--- config.mk ---
export PLATFORM = asap7
export DESIGN_NAME = reg_port_arbiter
export DESIGN_NICKNAME = d
export VERILOG_FILES = /design/src/rtl/reg_arb_pkg.sv /design/src/rtl/reg_port_arbiter_rr.sv /design/src/rtl/reg_port_arbiter.sv
export SDC_FILE = /design/constraint.sdc
export NUM_CORES = 1
export LEC_CHECK = 0
export BUFFER_PORTS_ARGS = -buffer_cell BUFx2_ASAP7_75t_R
export CORE_ASPECT_RATIO = 2
export CORE_UTILIZATION = 53
export CORNER = TC
export CTS_CLUSTER_SIZE = 10
export DETAILED_ROUTE_END_ITERATION = 6
export GPL_TIMING_DRIVEN = 0
export PLACE_DENSITY = 0.85
export SYNTH_ARGS = -nofsm -noshare
export SYNTH_HDL_FRONTEND = slang
export SYNTH_SLANG_ARGS = --single-unit
--- constraint.sdc ---
# times in ps, capacitances in fF
create_clock -name clk -period 410 [get_ports clk]
set_clock_uncertainty 5 [all_clocks]
set_input_delay 123 -clock clk [delete_from_list [all_inputs] [get_ports clk]]
set_output_delay 123 -clock clk [all_outputs]
set_load 0.5 [all_outputs]
--- src/rtl/reg_arb_pkg.sv ---
// Shared types and constants for the register-port arbiter.
// Byte lanes are little-endian: byte 0 is bits [7:0] and travels first on the bus.
package reg_arb_pkg;

  localparam int unsigned BYTES_PER_WORD = 4;
  localparam int unsigned REG_ADDR_W     = 2;
  localparam int unsigned BYTE_W         = 8;
  localparam int unsigned WORD_W         = 32;
  // Requester index width; covers NREQ up to 4.
  localparam int unsigned IDX_W          = 2;

  typedef enum logic [2:0] {
    S_IDLE,
    S_REQ,
    S_WBURST,
    S_RBURST,
    S_RESP
  } arb_state_e;

  // Extract byte lane idx from a word.
  function automatic logic [BYTE_W-1:0] word_byte(input logic [WORD_W-1:0] w,
                                                  input logic [1:0]        idx);
    logic [BYTE_W-1:0] b;
    b = w[7:0];
    case (idx)
      2'd0: b = w[7:0];
      2'd1: b = w[15:8];
      2'd2: b = w[23:16];
      2'd3: b = w[31:24];
      default: b = w[7:0];
    endcase
    return b;
  endfunction

  // Replace byte lane idx of a word.
  function automatic logic [WORD_W-1:0] put_byte(input logic [WORD_W-1:0] w,
                                                 input logic [1:0]        idx,
                                                 input logic [BYTE_W-1:0] b);
    logic [WORD_W-1:0] r;
    r = w;
    case (idx)
      2'd0: r[7:0]   = b;
      2'd1: r[15:8]  = b;
      2'd2: r[23:16] = b;
      2'd3: r[31:24] = b;
      default: r = w;
    endcase
    return r;
  endfunction

endpackage

--- src/rtl/reg_port_arbiter_rr.sv ---
// Round-robin grant over NREQ requesters. The search starts at the pointer;
// the pointer moves to one past the winner only when the grant is accepted.
module rr_arbiter
  import reg_arb_pkg::*;
#(
  parameter int unsigned NREQ = 2
) (
  input  logic             clk,
  input  logic             rst_n,
  input  logic [NREQ-1:0]  req,
  input  logic             advance,
  output logic [NREQ-1:0]  grant,
  output logic [IDX_W-1:0] grant_idx,
  output logic             grant_any
);

  localparam int unsigned CW = IDX_W + 1;

  logic [IDX_W-1:0] ptr;
  logic [CW-1:0]    cand;

  // Pick the first pending requester at or after the pointer, wrapping at NREQ.
  always_comb begin
    grant_idx = '0;
    grant_any = 1'b0;
    cand      = '0;
    for (int unsigned i = 0; i < NREQ; i++) begin
      cand = {1'b0, ptr} + CW'(i);
      if (cand >= CW'(NREQ)) cand = cand - CW'(NREQ);
      for (int unsigned j = 0; j < NREQ; j++) begin
        if (!grant_any && (cand == CW'(j)) && req[j]) begin
          grant_any = 1'b1;
          grant_idx = IDX_W'(j);
        end
      end
    end
  end

  // One-hot view of the winner.
  always_comb begin
    grant = '0;
    for (int unsigned j = 0; j < NREQ; j++) begin
      grant[j] = grant_any && (grant_idx == IDX_W'(j));
    end
  end

  // Pointer advances past the accepted winner.
  always_ff @(posedge clk or negedge rst_n) begin
    if (!rst_n) begin
      ptr <= '0;
    end else if (advance) begin
      ptr <= (grant_idx == IDX_W'(NREQ - 1)) ? '0 : grant_idx + 1'b1;
    end
  end

endmodule

--- src/rtl/reg_port_arbiter.sv ---
// Arbitrates NREQ word requesters onto the byte-serial register port.
// Sequence: grant (IDLE) -> address/byte0 handshake (REQ) -> write bytes 1..3
// (WBURST) or read bytes 0..3 (RBURST) -> one-cycle response (RESP).
// Optional: define REG_ARB_TIMEOUT_EN to abort REQ after TIMEOUT cycles with
// no handshake and return rsp_err_o=1.
module reg_port_arbiter
  import reg_arb_pkg::*;
#(
  parameter int unsigned NREQ    = 2,
  parameter int unsigned TIMEOUT = 16
) (
  input  logic                         clk,
  input  logic                         rst_n,
  input  logic [NREQ-1:0]              req_valid_i,
  output logic [NREQ-1:0]              req_ready_o,
  input  logic [NREQ-1:0]              req_wr_n_i,
  input  logic [NREQ*REG_ADDR_W-1:0]   req_addr_i,
  input  logic [NREQ*WORD_W-1:0]       req_wdata_i,
  output logic [NREQ-1:0]              rsp_valid_o,
  output logic [WORD_W-1:0]            rsp_rdata_o,
  output logic                         rsp_err_o,
  output logic                         bus_valid_o,
  input  logic                         bus_ready_i,
  output logic                         bus_wr_n_o,
  output logic [REG_ADDR_W-1:0]        bus_addr_o,
  output logic [BYTE_W-1:0]            bus_data_o,
  input  logic [BYTE_W-1:0]            bus_data_i
);

  localparam logic [1:0] LAST_BEAT = 2'(BYTES_PER_WORD - 1);

  arb_state_e state, state_nxt;

  logic [NREQ-1:0]       grant;
  logic [IDX_W-1:0]      grant_idx;
  logic                  grant_any;
  logic                  accept;
  logic                  handshake;
  logic                  tmo_hit;
  logic                  err_flag;

  logic                  sel_wr_n;
  logic [REG_ADDR_W-1:0] sel_addr;
  logic [WORD_W-1:0]     sel_wdata;

  logic                  wr_n_q;
  logic [REG_ADDR_W-1:0] addr_q;
  logic [WORD_W-1:0]     wdata_q;
  logic [WORD_W-1:0]     rdata_q;
  logic [IDX_W-1:0]      owner_q;
  logic [1:0]            beat_q;

  rr_arbiter #(
    .NREQ (NREQ)
  ) u_rr (
    .clk       (clk),
    .rst_n     (rst_n),
    .req       (req_valid_i),
    .advance   (accept),
    .grant     (grant),
    .grant_idx (grant_idx),
    .grant_any (grant_any)
  );

  assign accept    = (state == S_IDLE) && grant_any;
  assign handshake = (state == S_REQ) && bus_ready_i;

`ifdef REG_ARB_TIMEOUT_EN
  localparam int unsigned TMO_W = (TIMEOUT > 1) ? $clog2(TIMEOUT) : 1;

  logic [TMO_W-1:0] tmo_cnt_q;
  logic             err_q;

  assign tmo_hit  = (state == S_REQ) && !bus_ready_i &&
                    (tmo_cnt_q == TMO_W'(TIMEOUT - 1));
  assign err_flag = err_q;

  // Count consecutive REQ cycles; restarts every time REQ is entered.
  always_ff @(posedge clk or negedge rst_n) begin
    if (!rst_n) begin
      tmo_cnt_q <= '0;
    end else if (state != S_REQ) begin
      tmo_cnt_q <= '0;
    end else begin
      tmo_cnt_q <= tmo_cnt_q + 1'b1;
    end
  end

  // Error flag for the current transaction.
  always_ff @(posedge clk or negedge rst_n) begin
    if (!rst_n) begin
      err_q <= 1'b0;
    end else if (accept) begin
      err_q <= 1'b0;
    end else if (tmo_hit) begin
      err_q <= 1'b1;
    end
  end
`else
  assign tmo_hit  = 1'b0;
  assign err_flag = 1'b0;
`endif

  // Request fields of the current round-robin winner.
  always_comb begin
    sel_wr_n  = 1'b0;
    sel_addr  = '0;
    sel_wdata = '0;
    for (int unsigned j = 0; j < NREQ; j++) begin
      if (grant[j]) begin
        sel_wr_n  = req_wr_n_i[j];
        sel_addr  = req_addr_i[j*REG_ADDR_W +: REG_ADDR_W];
        sel_wdata = req_wdata_i[j*WORD_W +: WORD_W];
      end
    end
  end

  // State register.
  always_ff @(posedge clk or negedge rst_n) begin
    if (!rst_n) begin
      state <= S_IDLE;
    end else begin
      state <= state_nxt;
    end
  end

  // Next state and all port outputs; every output is idle-zero by default.
  always_comb begin
    state_nxt   = state;
    req_ready_o = '0;
    bus_valid_o = 1'b0;
    bus_wr_n_o  = 1'b0;
    bus_addr_o  = '0;
    bus_data_o  = '0;
    rsp_valid_o = '0;
    rsp_rdata_o = '0;
    rsp_err_o   = 1'b0;
    case (state)
      S_IDLE: begin
        if (grant_any) begin
          // Accept pulse is masked while reset is held so no requester
          // sees a grant that the state machine never takes.
          req_ready_o = grant & {NREQ{rst_n}};
          state_nxt   = S_REQ;
        end
      end
      S_REQ: begin
        bus_valid_o = 1'b1;
        bus_wr_n_o  = wr_n_q;
        bus_addr_o  = addr_q;
        bus_data_o  = wdata_q[7:0];
        if (bus_ready_i) begin
          state_nxt = wr_n_q ? S_RBURST : S_WBURST;
        end else if (tmo_hit) begin
          state_nxt = S_RESP;
        end
      end
      S_WBURST: begin
        bus_data_o = word_byte(wdata_q, beat_q);
        if (beat_q == LAST_BEAT) state_nxt = S_RESP;
      end
      S_RBURST: begin
        if (beat_q == LAST_BEAT) state_nxt = S_RESP;
      end
      S_RESP: begin
        for (int unsigned j = 0; j < NREQ; j++) begin
          rsp_valid_o[j] = (owner_q == IDX_W'(j));
        end
        rsp_rdata_o = rdata_q;
        rsp_err_o   = err_flag;
        state_nxt   = S_IDLE;
      end
      default: state_nxt = S_IDLE;
    endcase
  end

  // Transaction latches, beat counter and read assembly. rdata is cleared on
  // accept so writes and aborted transactions report zero.
  always_ff @(posedge clk or negedge rst_n) begin
    if (!rst_n) begin
      wr_n_q  <= 1'b0;
      addr_q  <= '0;
      wdata_q <= '0;
      rdata_q <= '0;
      owner_q <= '0;
      beat_q  <= '0;
    end else begin
      if (accept) begin
        wr_n_q  <= sel_wr_n;
        addr_q  <= sel_addr;
        wdata_q <= sel_wdata;
        owner_q <= grant_idx;
        rdata_q <= '0;
        beat_q  <= '0;
      end
      if (handshake) begin
        beat_q <= wr_n_q ? 2'd0 : 2'd1;
      end
      if (state == S_WBURST) begin
        beat_q <= beat_q + 2'd1;
      end
      if (state == S_RBURST) begin
        rdata_q <= put_byte(rdata_q, beat_q, bus_data_i);
        beat_q  <= beat_q + 2'd1;
      end
    end
  end

endmodule

## Yosys cells after proc, flatten, opt, wreduce, memory -nomap -nowiden

Index checks and enable logic that the tools add are counted.

- Memory bits (writable): 0
- Memories kept: 0
- ROM bits: 0
- Bits in registers: 76
- Bits in latches: 0
- Word-level logic and storage cells: 106
- Output and inout port bits: 49
- Input bits: 83

- Multiply operators: 0
- Add/sub/neg operators: 5
- Reductions and logical operators: 28
- Magnitude comparators: 2
- Shift-type cells: 0
- Divide/modulo/power cells: 0
- Mux-type cells: 41
- Equal/unequal tests: 18
- Bitwise gates (word level): 1

Operators by type and width:

| operator | number |
|---|---|
| 32-bit 2-to-1 mux | 5 |
| 8-bit 2-to-1 mux | 4 |
| 8-bit one-hot mux with 4 select lines | 1 |
| 2-bit 2-to-1 mux | 11 |
| 8-bit one-hot mux with 2 select lines | 1 |
| 3-bit 2-to-1 mux | 5 |
| 1-bit 2-to-1 mux | 13 |
| 1-bit logical AND | 11 |
| 3-bit by 1-bit == test with 1-bit output (second input constant) | 3 |
| 3-bit zero test | 3 |
| 3-bit one-hot mux with 3 select lines | 1 |
| 2-bit by 1-bit inequality test with 1-bit output (second input constant) | 4 |
| 2-bit AND reduction | 4 |
| 3-bit by 2-bit == test with 1-bit output (second input constant) | 2 |
| 2-bit zero test | 3 |
| 2-bit inequality test (second input constant) | 3 |
| 2-bit by 1-bit == test with 1-bit output (second input constant) | 2 |
| 2-bit == test (second input constant) | 2 |
| 4-bit nonzero test | 1 |
| 2-bit by 1-bit adder with 3-bit output (second input constant) | 1 |
| 3-bit == test (second input constant) | 1 |
| 3-bit by 2-bit >= comparator with 1-bit output (second input constant) | 1 |
| 1-bit zero test | 3 |
| 3-bit AND reduction | 1 |
| other kinds (9) | 9 |

## Logic depth before layout (Yosys ltp)

Gate-level depths: netlist of the first run.

- Depth in word-level cells: 22
- Mapped depth: 5

## Hierarchy

A second synthesis of the first run with hierarchy kept.

- Cells, all modules: 414
- Area total of the unflattened synthesis: 60.361 µm²

By module, submodules not included:

| module | area each (µm²) | times used | cells each | sequential area each (µm²) |
|---|---|---|---|---|
| reg_port_arbiter | 58.918 | 1 | 401 | 28.052 |
| rr_arbiter | 1.443 | 1 | 13 | 0.379 |

## Least setup slack after synthesis of the first run

No wires, ideal clock.

- Kind: input -> output
- Start point: input req_valid_i[0]
- End point: output req_ready_o[0]
- Data arrival time: 219.8 ps
- Data required time: 282.0 ps
- Setup slack: 62.2 ps
- Stages: 4
- Cells stage by stage: OA211x2 BUFx6f BUFx6f AND2x2

- Cells in the longest elaborated chain, start to end: 19

Ends and longest elaborated chain:

| what | line | text |
|---|---|---|
| from (decl) | reg_port_arbiter.sv:14 | `input logic [NREQ-1:0] req_valid_i,` |
| 1-bit logical AND | reg_port_arbiter_rr.sv:31 | `if (!grant_any && (cand == CW'(j)) && req[j]) begin` |
| 1-bit 2-to-1 mux | reg_port_arbiter_rr.sv:31 |  |
| 1-bit zero test | reg_port_arbiter_rr.sv:31 |  |
| 1-bit logical AND (2 in series) | reg_port_arbiter_rr.sv:31 |  |
| 1-bit 2-to-1 mux | reg_port_arbiter_rr.sv:31 |  |
| 1-bit zero test | reg_port_arbiter_rr.sv:31 |  |
| 1-bit logical AND (2 in series) | reg_port_arbiter_rr.sv:31 |  |
| 1-bit 2-to-1 mux | reg_port_arbiter_rr.sv:31 |  |
| 1-bit zero test | reg_port_arbiter_rr.sv:31 |  |
| 1-bit logical AND (2 in series) | reg_port_arbiter_rr.sv:31 |  |
| 1-bit 2-to-1 mux | reg_port_arbiter_rr.sv:31 |  |
| 2-bit zero test | reg_port_arbiter_rr.sv:43 | `grant[j] = grant_any && (grant_idx == IDX_W'(j));` |
| 1-bit logical AND | reg_port_arbiter_rr.sv:43 |  |
| 2-bit AND | reg_port_arbiter.sv:143 | `req_ready_o = grant & {NREQ{rst_n}};` |
| 2-bit 2-to-1 mux (*) | reg_port_arbiter.sv:140 | `if (grant_any) begin` |
| 2-bit 2-to-1 mux (*) | reg_port_arbiter.sv:138 | `case (state)` |
| to (decl) | reg_port_arbiter.sv:15 | `output logic [NREQ-1:0] req_ready_o,` |

Every way passes the cells marked *; elsewhere a longest branch is shown, timed or not.

## Worst setup path after layout of the first run

- Start point: register state[0]
- End point: output bus_data_o[4]

- Cells in the longest elaborated chain, start to end: 2

Ends and longest elaborated chain:

| what | line | text |
|---|---|---|
| from (decl) | reg_port_arbiter.sv:32 | `arb_state_e state, state_nxt;` |
| from (signal assigned) | reg_port_arbiter.sv:123 | `state <= state_nxt;` |
| 3-bit by 2-bit == test with 1-bit output or 3-bit by 1-bit == test with 1-bit output (tied branches) | reg_port_arbiter.sv:138 |  |
| 8-bit one-hot mux with 2 select lines (*) | reg_port_arbiter.sv:138 |  |
| to (decl) | reg_port_arbiter.sv:26 | `output logic [BYTE_W-1:0] bus_data_o,` |

Marks and branches as above.

==> results.md, run 1 <==
* I/O pins at 132
* Post-route cell area at slightly below 80 um2
* Clock Tree Root: BUFx4
* Largest net degree at the start of global routing at slightly below 80
* Drt pass-1 iters at 4
* Syn-to-layout area delta at 37.95%
* Final ANT Viol Nets at 0
* Register area share after synthesis at 50.18%
* Post-Syn Area at 55.90 um2
* Failing checks: negative setup slack
* Clock buffer depth at 2
* Clock sinks at 74
* Arr. time, crit path at between 200 and 300 ps
* Tmin final at 415.5 ps
* F_max at around 2400 MHz
* Share of layout cells above drive strength 1 at ~47%
* Post-Syn Instances at 363
* Core area at approximately 100 um2
* Worst-Margin Slew at 187.7 ps
* Dominant combinational cell family by area after synthesis: compound AO/OA/AOI/OAI gates
* Startpoint class of the critical path: register
* # hold bufs at CTS at 0
* XOR/XNOR Fraction of Synth Area at 0%
* CP max stage cell: DFFASRHQNx1
* Num rows at 53
* Vias/cell at 6.378
* Total gr overflow at 0
* Compound-Gate Fraction of Synth Area at 26.26%
* Max Slew Vio Count at 0
* Clock-pin slew of the registers on the worst-case setup and hold paths at 24 ps
* Final WL at ~1400 um
* Syn_area_per_cell at 0.1540 um2
* Final setup violation count at 9
* Max-Cap Viols at 0
* Routed wl M4 at 128 um
* M2 WL at 349 um
* Leak Pwr at 56.00 nW
* Pre-CTS setup slack at -57.92 ps
* YS warnings at 1
* Final WS setup at -5.538 ps
* M3 wire len at 833 um
* Comb power frac at 51.7%
* Worst path max stage delay at 67 ps
* Synth area leaders: DFFASRHQNx1, AO222x2, NOR2x1
* Maximum VDD drop at 4053 uV
* Fin util at 75.03%
* Power per cell area at between 10000 and 15000 mW/mm2
* # port buffers at 130
* Crit Path Max Fanout at 8
* Die Area at 153.0 um2
* CTS tree: built
* CP Capture Type: primary output
* Inst Count DP at roughly 670
* Clock buffer count from CTS at 9
* H-tree levels at 3
* Clock share of power at 13.8%
* Nets at 684
* Largest area contributor in the netlist: DFFASRHQNx1
* Sequential Power Share at 34.4%
* Simple-Gate Fraction of Synth Area at between 10% and 20%
* Final Cycle Share at 101.4%
* Worst-skew pair later-pin latency at 63 ps
* Share of Yosys cell area claimed by the top area cell type at 50.18%
* Sw frac at 35.64%
* Die width at about 9.3 um
* Final GP Congestion at 0.5638
* Final-report hold violation count at 0
* Antenna diode count at 0
* Unrepaired setup endpoints after global routing: true
* Avg WL per Cell at 2.008 um
* Drt drc at 0
* Adder-Cell Fraction of Synth Area at 0%
* Outcome: complete, but fails checks
* Most used cell, CP: BUFx3
* Vias in the first global route at between 4000 and 5000
* Worst-path cell chain: BUFx3, BUFx6f, AND4x2, OA21x2, AO22x2, BUFx3
* Int Power at 740.9 uW
* Placed cell areas at 71.66 um2
* Global-route wire length before repair at around 2200 um
* Finished Layout Cells at slightly above 700
* Fill count at between 500 and 600
* Drt initial violations at approximately 140
* Crit Path Category: reg2out
* Initial core utilization at between 50% and 60%
* Final HPWL DP at 1110 um
* Synth cell types at 27
* Die height at 16.52 um
* Total GRT Usage at 11.58%
* Worst Path Required at about 280 ps
* Synth Register Bits at 74
* Vias at 4541
* Switching power at between 400 and 500 uW
* Slew headroom at 41.33%
* Hold crit path type: reg2reg
[cell families after synthesis]
family                 count (synthesis)
AO/OA/AOI/OAI                        107
buffers and inverters                103
AND/OR/NAND/NOR                       77
flip-flops                            74
other                                  2
[path summary, 6_finish.rpt]
path,startpoint,to,slack (ps),cells after the start
setup / recovery,state[0],bus_data_o[4],-6,6
hold reg to reg,u_rr.ptr[0],u_rr.ptr[0],59,1
max in group asynchronous,rst_n,beat_q[0],275,1
min in group asynchronous,rst_n,wdata_q[10],73,1
hold / removal,u_rr.ptr[0],u_rr.ptr[0],59,1
setup reg to reg,state[0],wdata_q[5],84,8
[area by class of cell]
type                            instances  area [um2]  share of cell area [%]
Buffer                                 25       2.683                   3.479
Clock buffer                           14       1.808                   2.344
Clock inverter                          2      0.1604                  0.2080
Inverter                               75       3.324                   4.311
Multi-Input combinational cell        184       22.32                   28.95
Sequential cell                        74       28.05                   36.38
Tap cell                              106       3.091                   4.008
Tie cell                               75       3.281                   4.254
Timing Repair Buffer                  157       12.39                   16.07
[synth_stat cells (all sizes together)]
cell type,instances
AO21,12
OR3,2
DFFASRHQN,74
OA21,10
AOI21,3
TIEHI,1
AND5,2
BUF,28
TIELO,1
AO221,1
AO32,17
AO22,23
OAI21,1
AND4,3
AO222,35
AND3,13
INV,75
AND2,8
AOI211,1
OA211,4
NAND2,10
NOR2,39
[per-layer routing]
layer | vias to the layer above | global-route usage (%)
M1 | 1691 | -
M2 | 2405 | 17.97
M3 | 349 | 28.29
M4 | 94 | 3.660
M5 | 2 | 6.057
M6 | 0 | 0
M7 | - | 0
[power groups by stage]
stage	combinational (mW)	sequential [mW]	clock, mW
2_1_floorplan	0.410	0.399	0
3_3_place_gp	0.497	0.406	0
3_5_place_dp	0.506	0.409	0
4_1_cts	0.570	0.397	0.158
5_1_grt	0.615	0.402	0.166
6_report	0.596	0.396	0.159
[placed cells by master (no fill, tap or decap)]
cell,synthesis,routed
BUFx6f,5,15
AND3x4,0,2
AO32x1,17,17
BUFx4,0,9
INVx2,1,3
INVx3,0,1
AO222x2,35,35
AOI21x1,3,3
AO21x1,12,12
AND2x4,0,2
BUFx4f,0,4
INVx4,0,1
AO22x1,7,3
AND2x2,8,6
BUFx10,0,4
BUFx3,9,37
OA211x2,4,4
AND5x2,2,2
OR3x1,2,2
AO22x2,16,20
AND3x1,12,11
AOI211x1,1,1
AO221x1,1,1
OA21x2,10,10
DFFASRHQNx1,74,74
BUFx2,14,127
NAND2x1,10,10
TIEHIx1,1,74
NOR2x1,39,39
OAI21x1,1,1
AND4x2,3,3
INVx1,74,72
TIELOx1,1,1
[through the flow]
| step | total power, mW | setup TNS [ps] | hold slack, ps |
|---|---|---|---|
| 2_1_floorplan | 0.8085 | 0 | 56.21 |
| 3_3_place_gp | 0.9032 | -112.6 | 58.03 |
| 3_5_place_dp | 0.9147 | -115.6 | 59.48 |
| 4_1_cts | 1.125 | -14.01 | 58.68 |
| 5_1_grt | 1.183 | -80.50 | 59.47 |
| 6_report | 1.151 | -28.25 | 58.92 |
[registers in the layout (all words and copies together), names as in the netlist]
register / cells
addr_q: 2
beat_q: 2
owner_q: 1
wr_n_q: 1
state: 3
u_rr.ptr: 1
wdata_q: 32
rdata_q: 32
[what timing repair did]
action	4_1_cts	5_1_grt
endpoints found under the setup margin	44	40
setup buffers	14	8
gates cloned	5	0
gates resized for setup	44	15
pin swaps	7	6
[worst max-delay path: cells and delay by family, from the launching register on]
| kind | cells | cell delay, ps |
|---|---|---|
| simple gates | 1 | 34 |
| buf+inv | 3 | 59 |
| flops | 1 | 67 |
| compound gates | 2 | 62 |
Note: power is estimated with default switching activity, not from simulation.
==> run 2, diff against run 1 <==
--- a/config.mk
+++ b/config.mk
@@ -7,12 +7,14 @@
 export LEC_CHECK = 0
 export BUFFER_PORTS_ARGS = -buffer_cell BUFx2_ASAP7_75t_R
 export CORE_ASPECT_RATIO = 2
-export CORE_UTILIZATION = 53
+export CORE_UTILIZATION = 54
 export CORNER = TC
 export CTS_CLUSTER_SIZE = 10
 export DETAILED_ROUTE_END_ITERATION = 6
 export GPL_TIMING_DRIVEN = 0
-export PLACE_DENSITY = 0.85
+export PLACE_DENSITY = 0.86
 export SYNTH_ARGS = -nofsm -noshare
 export SYNTH_HDL_FRONTEND = slang
+export SYNTH_HIERARCHICAL = 1
+export SYNTH_MINIMUM_KEEP_SIZE = 0
 export SYNTH_SLANG_ARGS = --single-unit
==> results.md, run 2 <==
* Outcome: complete, but fails checks
* Failing checks: negative setup slack
* Commonest non-fill, non-tap cell in the layout: BUFx2
* Syn_area_per_cell at approximately 0.15 um2
* # port buffers at 130
* Most numerous cell in the Yosys netlist: DFFASRHQNx1
* Slew headroom at 67.19%
* Final ANT Viol Nets at 0
* F_max at ~2400 MHz
* Worst-Margin Slew at 105.0 ps
* Clock buffer count from CTS at 9
* Maximum VDD drop at about 3800 uV
* Sequential Power Share at roughly 34%
* Register area share after synthesis at 47.10%
* Leak Pwr at 59.80 nW
* Top post-synthesis cells by count: DFFASRHQNx1, INVx1, NOR2x1
* Comb power frac at a little over half
* Synth area leaders: DFFASRHQNx1, AO221x1, OA21x2
* Max-Cap Viols at 0
* CP bufs+invs at 2
* Final WS setup at -9.085 ps
* Most used cell, CP: BUFx3
* Ys async rst share at 100.0%
* Worst-skew pair later-pin latency at 64 ps
* Unrepaired setup endpoints after global routing: true
* Post-route cell area at 81.55 um2
* Synth cell types at 32
* Arr. time, crit path at 291 ps
* Hold crit path type: reg2reg
* Worst Path Required at 282 ps
* Vias/cell at 6.533
* Switching power at 436.2 uW
* Power per cell area at 14430 mW/mm2
* H-tree levels at 3
* Die width at 9.475 um
* Synth Register Bits at 75
* Num rows at 55
* Most frequent cells in the layout: BUFx2, DFFASRHQNx1, TIEHIx1, INVx1, NOR2x1
* Share of Yosys cell area claimed by the top area cell type at 47.10%
* Vias in the first global route at 4720
* CP max stage cell: DFFASRHQNx1
* Final GP Congestion at approximately 0.56
* Inst Count DP at 729
* Post-Syn Area at ~60 um2
* # hold bufs at CTS at 0
* I/O pins at 132
* Post-Syn Instances at 414
* Initial core utilization at 54.94%
* CTS tree: built
* Vias at 4991
* Sw frac at 37.07%
* Worst path max stage delay at 77 ps
* Crit Path Category: reg2out
* Largest net degree at the start of global routing at 30
* Total GRT Usage at 10.92%
* Avg WL per Cell at 1.866 um
* Drt drc at 0
* Drt initial violations at 174
* Tmin final at 419.1 ps
* Crit Path Max Fanout at 8
* Int Power at 740.3 uW
* Global-route wire length before repair at between 2000 and 2500 um
* CP Capture Type: primary output
* Clock buffer depth at 2
* Fin util at 74.23%
* Total gr overflow at 0
* Startpoint class of the critical path: register
* Final setup violation count at 6
* YS warnings at 33
* Family with the most delay on the worst path: compound AO/OA/AOI/OAI gates
* Nets at 732
* Die Area at roughly 160 um2
* Worst-path cell chain: BUFx3, AND4x1, OA21x2, AO222x2, BUFx3
* Core area at 109.9 um2
* Final HPWL DP at 1103 um
* Placed cell areas at 76.82 um2
* Finished Layout Cells at 764
* Share of layout cells above drive strength 1 at 43.27%
* Final-report hold violation count at 0
* Max Slew Vio Count at 0
* Drt pass-1 iters at 4
* Clock Tree Root: BUFx4
* Regs by FF count: rdata_q (32), wdata_q (32), state (3)
* Clock sinks at 75
* Antenna diode count at 0
* Final Cycle Share at 102.2%
* Clock share of power at 13.0%
* Die height at roughly 17 um
* Largest area contributor in the netlist: DFFASRHQNx1
* Clock-pin slew of the registers on the worst-case setup and hold paths at 24 ps
* Syn-to-layout area delta at 35.10%
* Final WL at 1426 um
* Main flop type after synthesis: DFFASRHQNx1
## run 2: per-stage QoR
step                hold WS [ps]  TNS (ps)  power, mW  setup slack, ps
floorplan                  52.30         0     0.8579            17.53
global placement           53.74    -142.8     0.9600           -75.78
detailed placement         54.57    -77.97     0.9712           -39.27
CTS                        53.80    -30.94      1.159           -5.497
global route               54.54    -101.3      1.214           -14.10
finish                     53.75    -50.55      1.177           -9.085
## run 2: kinds of logic (layout without fill, tap and decap cells)
kind of cell | count (synthesis) | count (layout) | synth area share, %
AOI/OAI and AO/OA | 138 | 138 | 28.04
and+or+nand+nor | 99 | 99 | 14.95
DFF | 75 | 75 | 47.10
buffers and inverters | 98 | 265 | 9.614
other | 4 | 77 | 0.2899
## run 2: cell type report
| type | instances | area [um2] |
|---|---|---|
| plain buffers | 32 | 3.455 |
| fillers | 571 | 28.31 |
| inverters | 64 | 2.974 |
| clock inverters | 4 | 0.3645 |
| flip-flops and latches | 75 | 28.43 |
| tie cells | 77 | 3.368 |
| repair buffers | 153 | 12.15 |
| well taps | 110 | 3.208 |
| multi-input cells | 237 | 26.10 |
| clock buffers | 12 | 1.502 |
## run 2: power by group through the flow
| stage | clock network, mW | logic [mW] | registers (mW) |
|---|---|---|---|
| 6_report | 0.152 | 0.623 | 0.402 |
| 4_1_cts | 0.152 | 0.606 | 0.401 |
| 2_1_floorplan | 0 | 0.458 | 0.400 |
| 5_1_grt | 0.158 | 0.649 | 0.406 |
| 3_3_place_gp | 0 | 0.553 | 0.407 |
| 3_5_place_dp | 0 | 0.563 | 0.409 |
## run 2: worst paths after layout
| path | from | slack, ps | cells past startpoint | to |
|---|---|---|---|---|
| max | state[0] | -9 | 5 | bus_data_o[1] |
| min | rdata_q[22] | 54 | 1 | rdata_q[22] |
| max reg2reg | u_rr/ptr[0] | 103 | 8 | wdata_q[17] |
| min reg2reg | rdata_q[22] | 54 | 1 | rdata_q[22] |
| max in group asynchronous | rst_n | 268 | 2 | wdata_q[19] |
| min in group asynchronous | rst_n | 59 | 1 | rdata_q[18] |
## run 2: timing repair
item	in CTS	in global routing
cloned	1	0
resized for setup	30	10
setup buffers	13	7
setup endpoints to repair	42	40
pin swaps	4	3
## run 2: layer usage
layer / routed length, um / vias up / GRT usage [%]
M4: 176 / 80 / 3.562
M6: 0 / 0 / 0
M2: 456 / 2644 / 23.43
M5: 68 / 0 / 3.740
M7: 0 / - / 0
M1: - / 1846 / -
M3: 725 / 421 / 22.83
==> run 3, diff against run 2 <==
==> config.mk (replaced) <==
export PLATFORM = asap7
export DESIGN_NAME = reg_port_arbiter
export DESIGN_NICKNAME = d
export VERILOG_FILES = /design/src/rtl/reg_arb_pkg.sv /design/src/rtl/reg_port_arbiter_rr.sv /design/src/rtl/reg_port_arbiter.sv
export SDC_FILE = /design/constraint.sdc
export NUM_CORES = 1
export LEC_CHECK = 0
export ABC_AREA = 1
export CORE_ASPECT_RATIO = 2
export CORE_UTILIZATION = 64
export CORNER = TC
export CTS_CLUSTER_SIZE = 10
export DETAILED_ROUTE_END_ITERATION = 6
export DONT_BUFFER_PORTS = 1
export GPL_TIMING_DRIVEN = 0
export PLACE_DENSITY = 0.85
export SYNTH_ARGS = -nofsm -noshare
export SYNTH_HDL_FRONTEND = slang
export SYNTH_SLANG_ARGS = --single-unit
==> results.md, run 3 <==
* Largest net degree at the start of global routing at between 70 and 80
* YS warnings at 1
* Final setup violation count at 0
* M3 wire len at approximately 760 um
* Outcome: finished clean
* Worst-Margin Slew at 81.74 ps
* Arr. time, crit path at 275 ps
* Clock-pin slew of the registers on the worst-case setup and hold paths at ~26 ps
* Syn_area_per_cell at between 0.1 and 0.15 um2
* Worst flop-to-flop path endpoint: rdata_q[9]
* Clock buffer count from CTS at 9
* Share of Yosys cell area claimed by the top area cell type at 35.29%
* Unrepaired setup endpoints after global routing: true
* Worst-skew pair later-pin latency at 65 ps
* I/O pins at 132
* Critical Path Start: state[2]
* Vias in the first global route at roughly 4800
* Regs by FF count: rdata_q (32), wdata_q (32), state (3)
* Vias/cell at ~6
* # port buffers at 0
* Fin util at roughly 73%
* Clock share of power at 10.5%
* Final-report hold violation count at 0
* R2R setup slack at 111 ps
* Largest area contributor in the netlist: DFFASRHQNx1
* Post-Syn Instances at 593
* Comb power frac at 60.9%
* Tmin final at around 400 ps
* Max-Cap Viols at 0
* Startpoint class of the critical path: register
* Ys async rst share at 100.0%
* H-tree levels at 3
* Post-route cell area at just under 90 um2
* # hold bufs at CTS at 0
* Final GP Congestion at 0.5647
* F_max at 2484 MHz
* Final WL at 1501 um
* Avg WL per Cell at 1.844 um
* Most frequent cells in the layout: OAI21x1, INVx1, DFFASRHQNx1, TIEHIx1, AND2x2
* Main flop type after synthesis: DFFASRHQNx1
* Syn-to-layout area delta at 12.45%
* Worst r2r path cells at 9
* Final HPWL DP at ~1200 um
* Most numerous cell in the Yosys netlist: OAI21x1
* Synth cell types at 28
* Clock buffer depth at 2
* Crit Path Max Fanout at 8
* Fill count at around 660
* Drt drc at 0
* Leak Pwr at around 64 nW
* Initial core utilization at 64.83%
* CTS tree: built
* Max Slew Vio Count at 0
* Switching power at between 500 and 600 uW
* Slew headroom at 74.46%
* Total gr overflow at 0
* Maximum VDD drop at 3819 uV
* Commonest non-fill, non-tap cell in the layout: OAI21x1
* Total GRT Usage at around a tenth
* Clock Tree Root: BUFx4
* Die Area at 175.5 um2
* Vias at 5034
* R2R Path Start: beat_q[0]
* Crit Path Category: reg2out
* Drt initial violations at 55
* Register area share after synthesis at approximately a third
* Clock sinks at 74
* Worst Path Required at 282 ps
* Final ANT Viol Nets at 0
* Post-Syn Area at 79.49 um2
* Synth Register Bits at 74
* Core area at around 120 um2
* Num rows at 58
* Final Cycle Share at 98.18%
* CP Capture Type: primary output
* CP endpoint: bus_data_o[1]
* Sequential Power Share at 28.6%
* Drt pass-1 iters at 4
* Die width at ~9.9 um
* Routed wl M4 at between 150 and 200 um
* Sw frac at 46.62%
* M2 WL at 507 um
* Hold crit path type: in2async
* Synth area leaders: DFFASRHQNx1, OAI21x1, NAND2x2
* Antenna diode count at 0
* Hold slack at 26.56 ps
* Placed cell areas at about 86 um2
* Global-route wire length before repair at ~2400 um
* Share of layout cells above drive strength 1 at 33.38%
* Nets at 776
* FF+latch area at 28.05 um2
* Area of the multi-input gates at 43.39 um2
* Int Power at 660.7 uW
* Power per cell area at 13850 mW/mm2
* Die height at 17.76 um
* Top post-synthesis cells by count: OAI21x1, INVx1, DFFASRHQNx1
## run 3: power by group through the flow
stage | Sequential [mW] | Combinational (mW) | Clock [mW]
2_1_floorplan | 0.356 | 0.645 | 0
3_3_place_gp | 0.363 | 0.700 | 0
3_5_place_dp | 0.364 | 0.706 | 0
4_1_cts | 0.356 | 0.731 | 0.130
5_1_grt | 0.359 | 0.787 | 0.138
6_report | 0.355 | 0.754 | 0.130
## run 3: logic make-up (layout without fill, tap and decap cells)
family / count (synthesis) / count (layout) / synth area share [%]
AND/OR/NAND/NOR: 296 / 297 / 39.09
buffers and inverters: 119 / 150 / 10.44
AO/OA/AOI/OAI: 102 / 102 / 15.08
flip-flops: 74 / 74 / 35.29
other: 2 / 75 / 0.1101
## run 3: cell type report
class                           instances  area share, %
Buffer                                 32          4.714
Clock buffer                           10          1.109
Clock inverter                          6         0.5709
Inverter                               86          4.600
Multi-Input combinational cell        399          48.54
Sequential cell                        74          31.38
Tap cell                              116          3.784
Tie cell                               75          3.670
Timing Repair Buffer                   16          1.631
## run 3: repair_timing
action                     4_1_cts  5_1_grt
cloned                           0        1
setup buffers                    7        9
setup endpoints to repair       38       19
gates resized for setup          6        5
pin swaps                        1        5
## run 3: worst min-delay path by stage
stage | cells after the start | slack (ps) | end
after floorplan | 2 | 66 | u_rr.ptr[0]
after global placement | 2 | 69 | u_rr.ptr[0]
after detailed placement | 3 | 69 | rdata_q[1]
after CTS | 0 | 25 | rdata_q[14]
after global routing | 0 | 22 | rdata_q[21]
final | 0 | 27 | rdata_q[21]
## run 3: critical path: stages (launching register included)
cell	delay, ps
DFFASRHQNx1	78
NAND2x2	31
NOR2x2	25
INVx3	16
OA21x2	40
OAI21x1	17
## run 3: through the flow
stage	setup TNS (ps)	power (mW)	setup WS [ps]	instances
floorplan	0	1.001	51.19	666
global placement	0	1.062	44.93	782
detailed placement	0	1.071	43.69	782
CTS	0	1.217	1.890	805
global route	-29.95	1.284	-4.531	814
finish	0	1.238	7.473	814
## run 3: layer usage
metal	part of all wire [%]	GRT usage, %	up-vias
M1	-	-	1947
M2	34	22.89	2714
M3	51	21.17	298
M4	11	3.977	75
M5	4.5	3.850	0
M6	0	0	0
M7	0	0	-
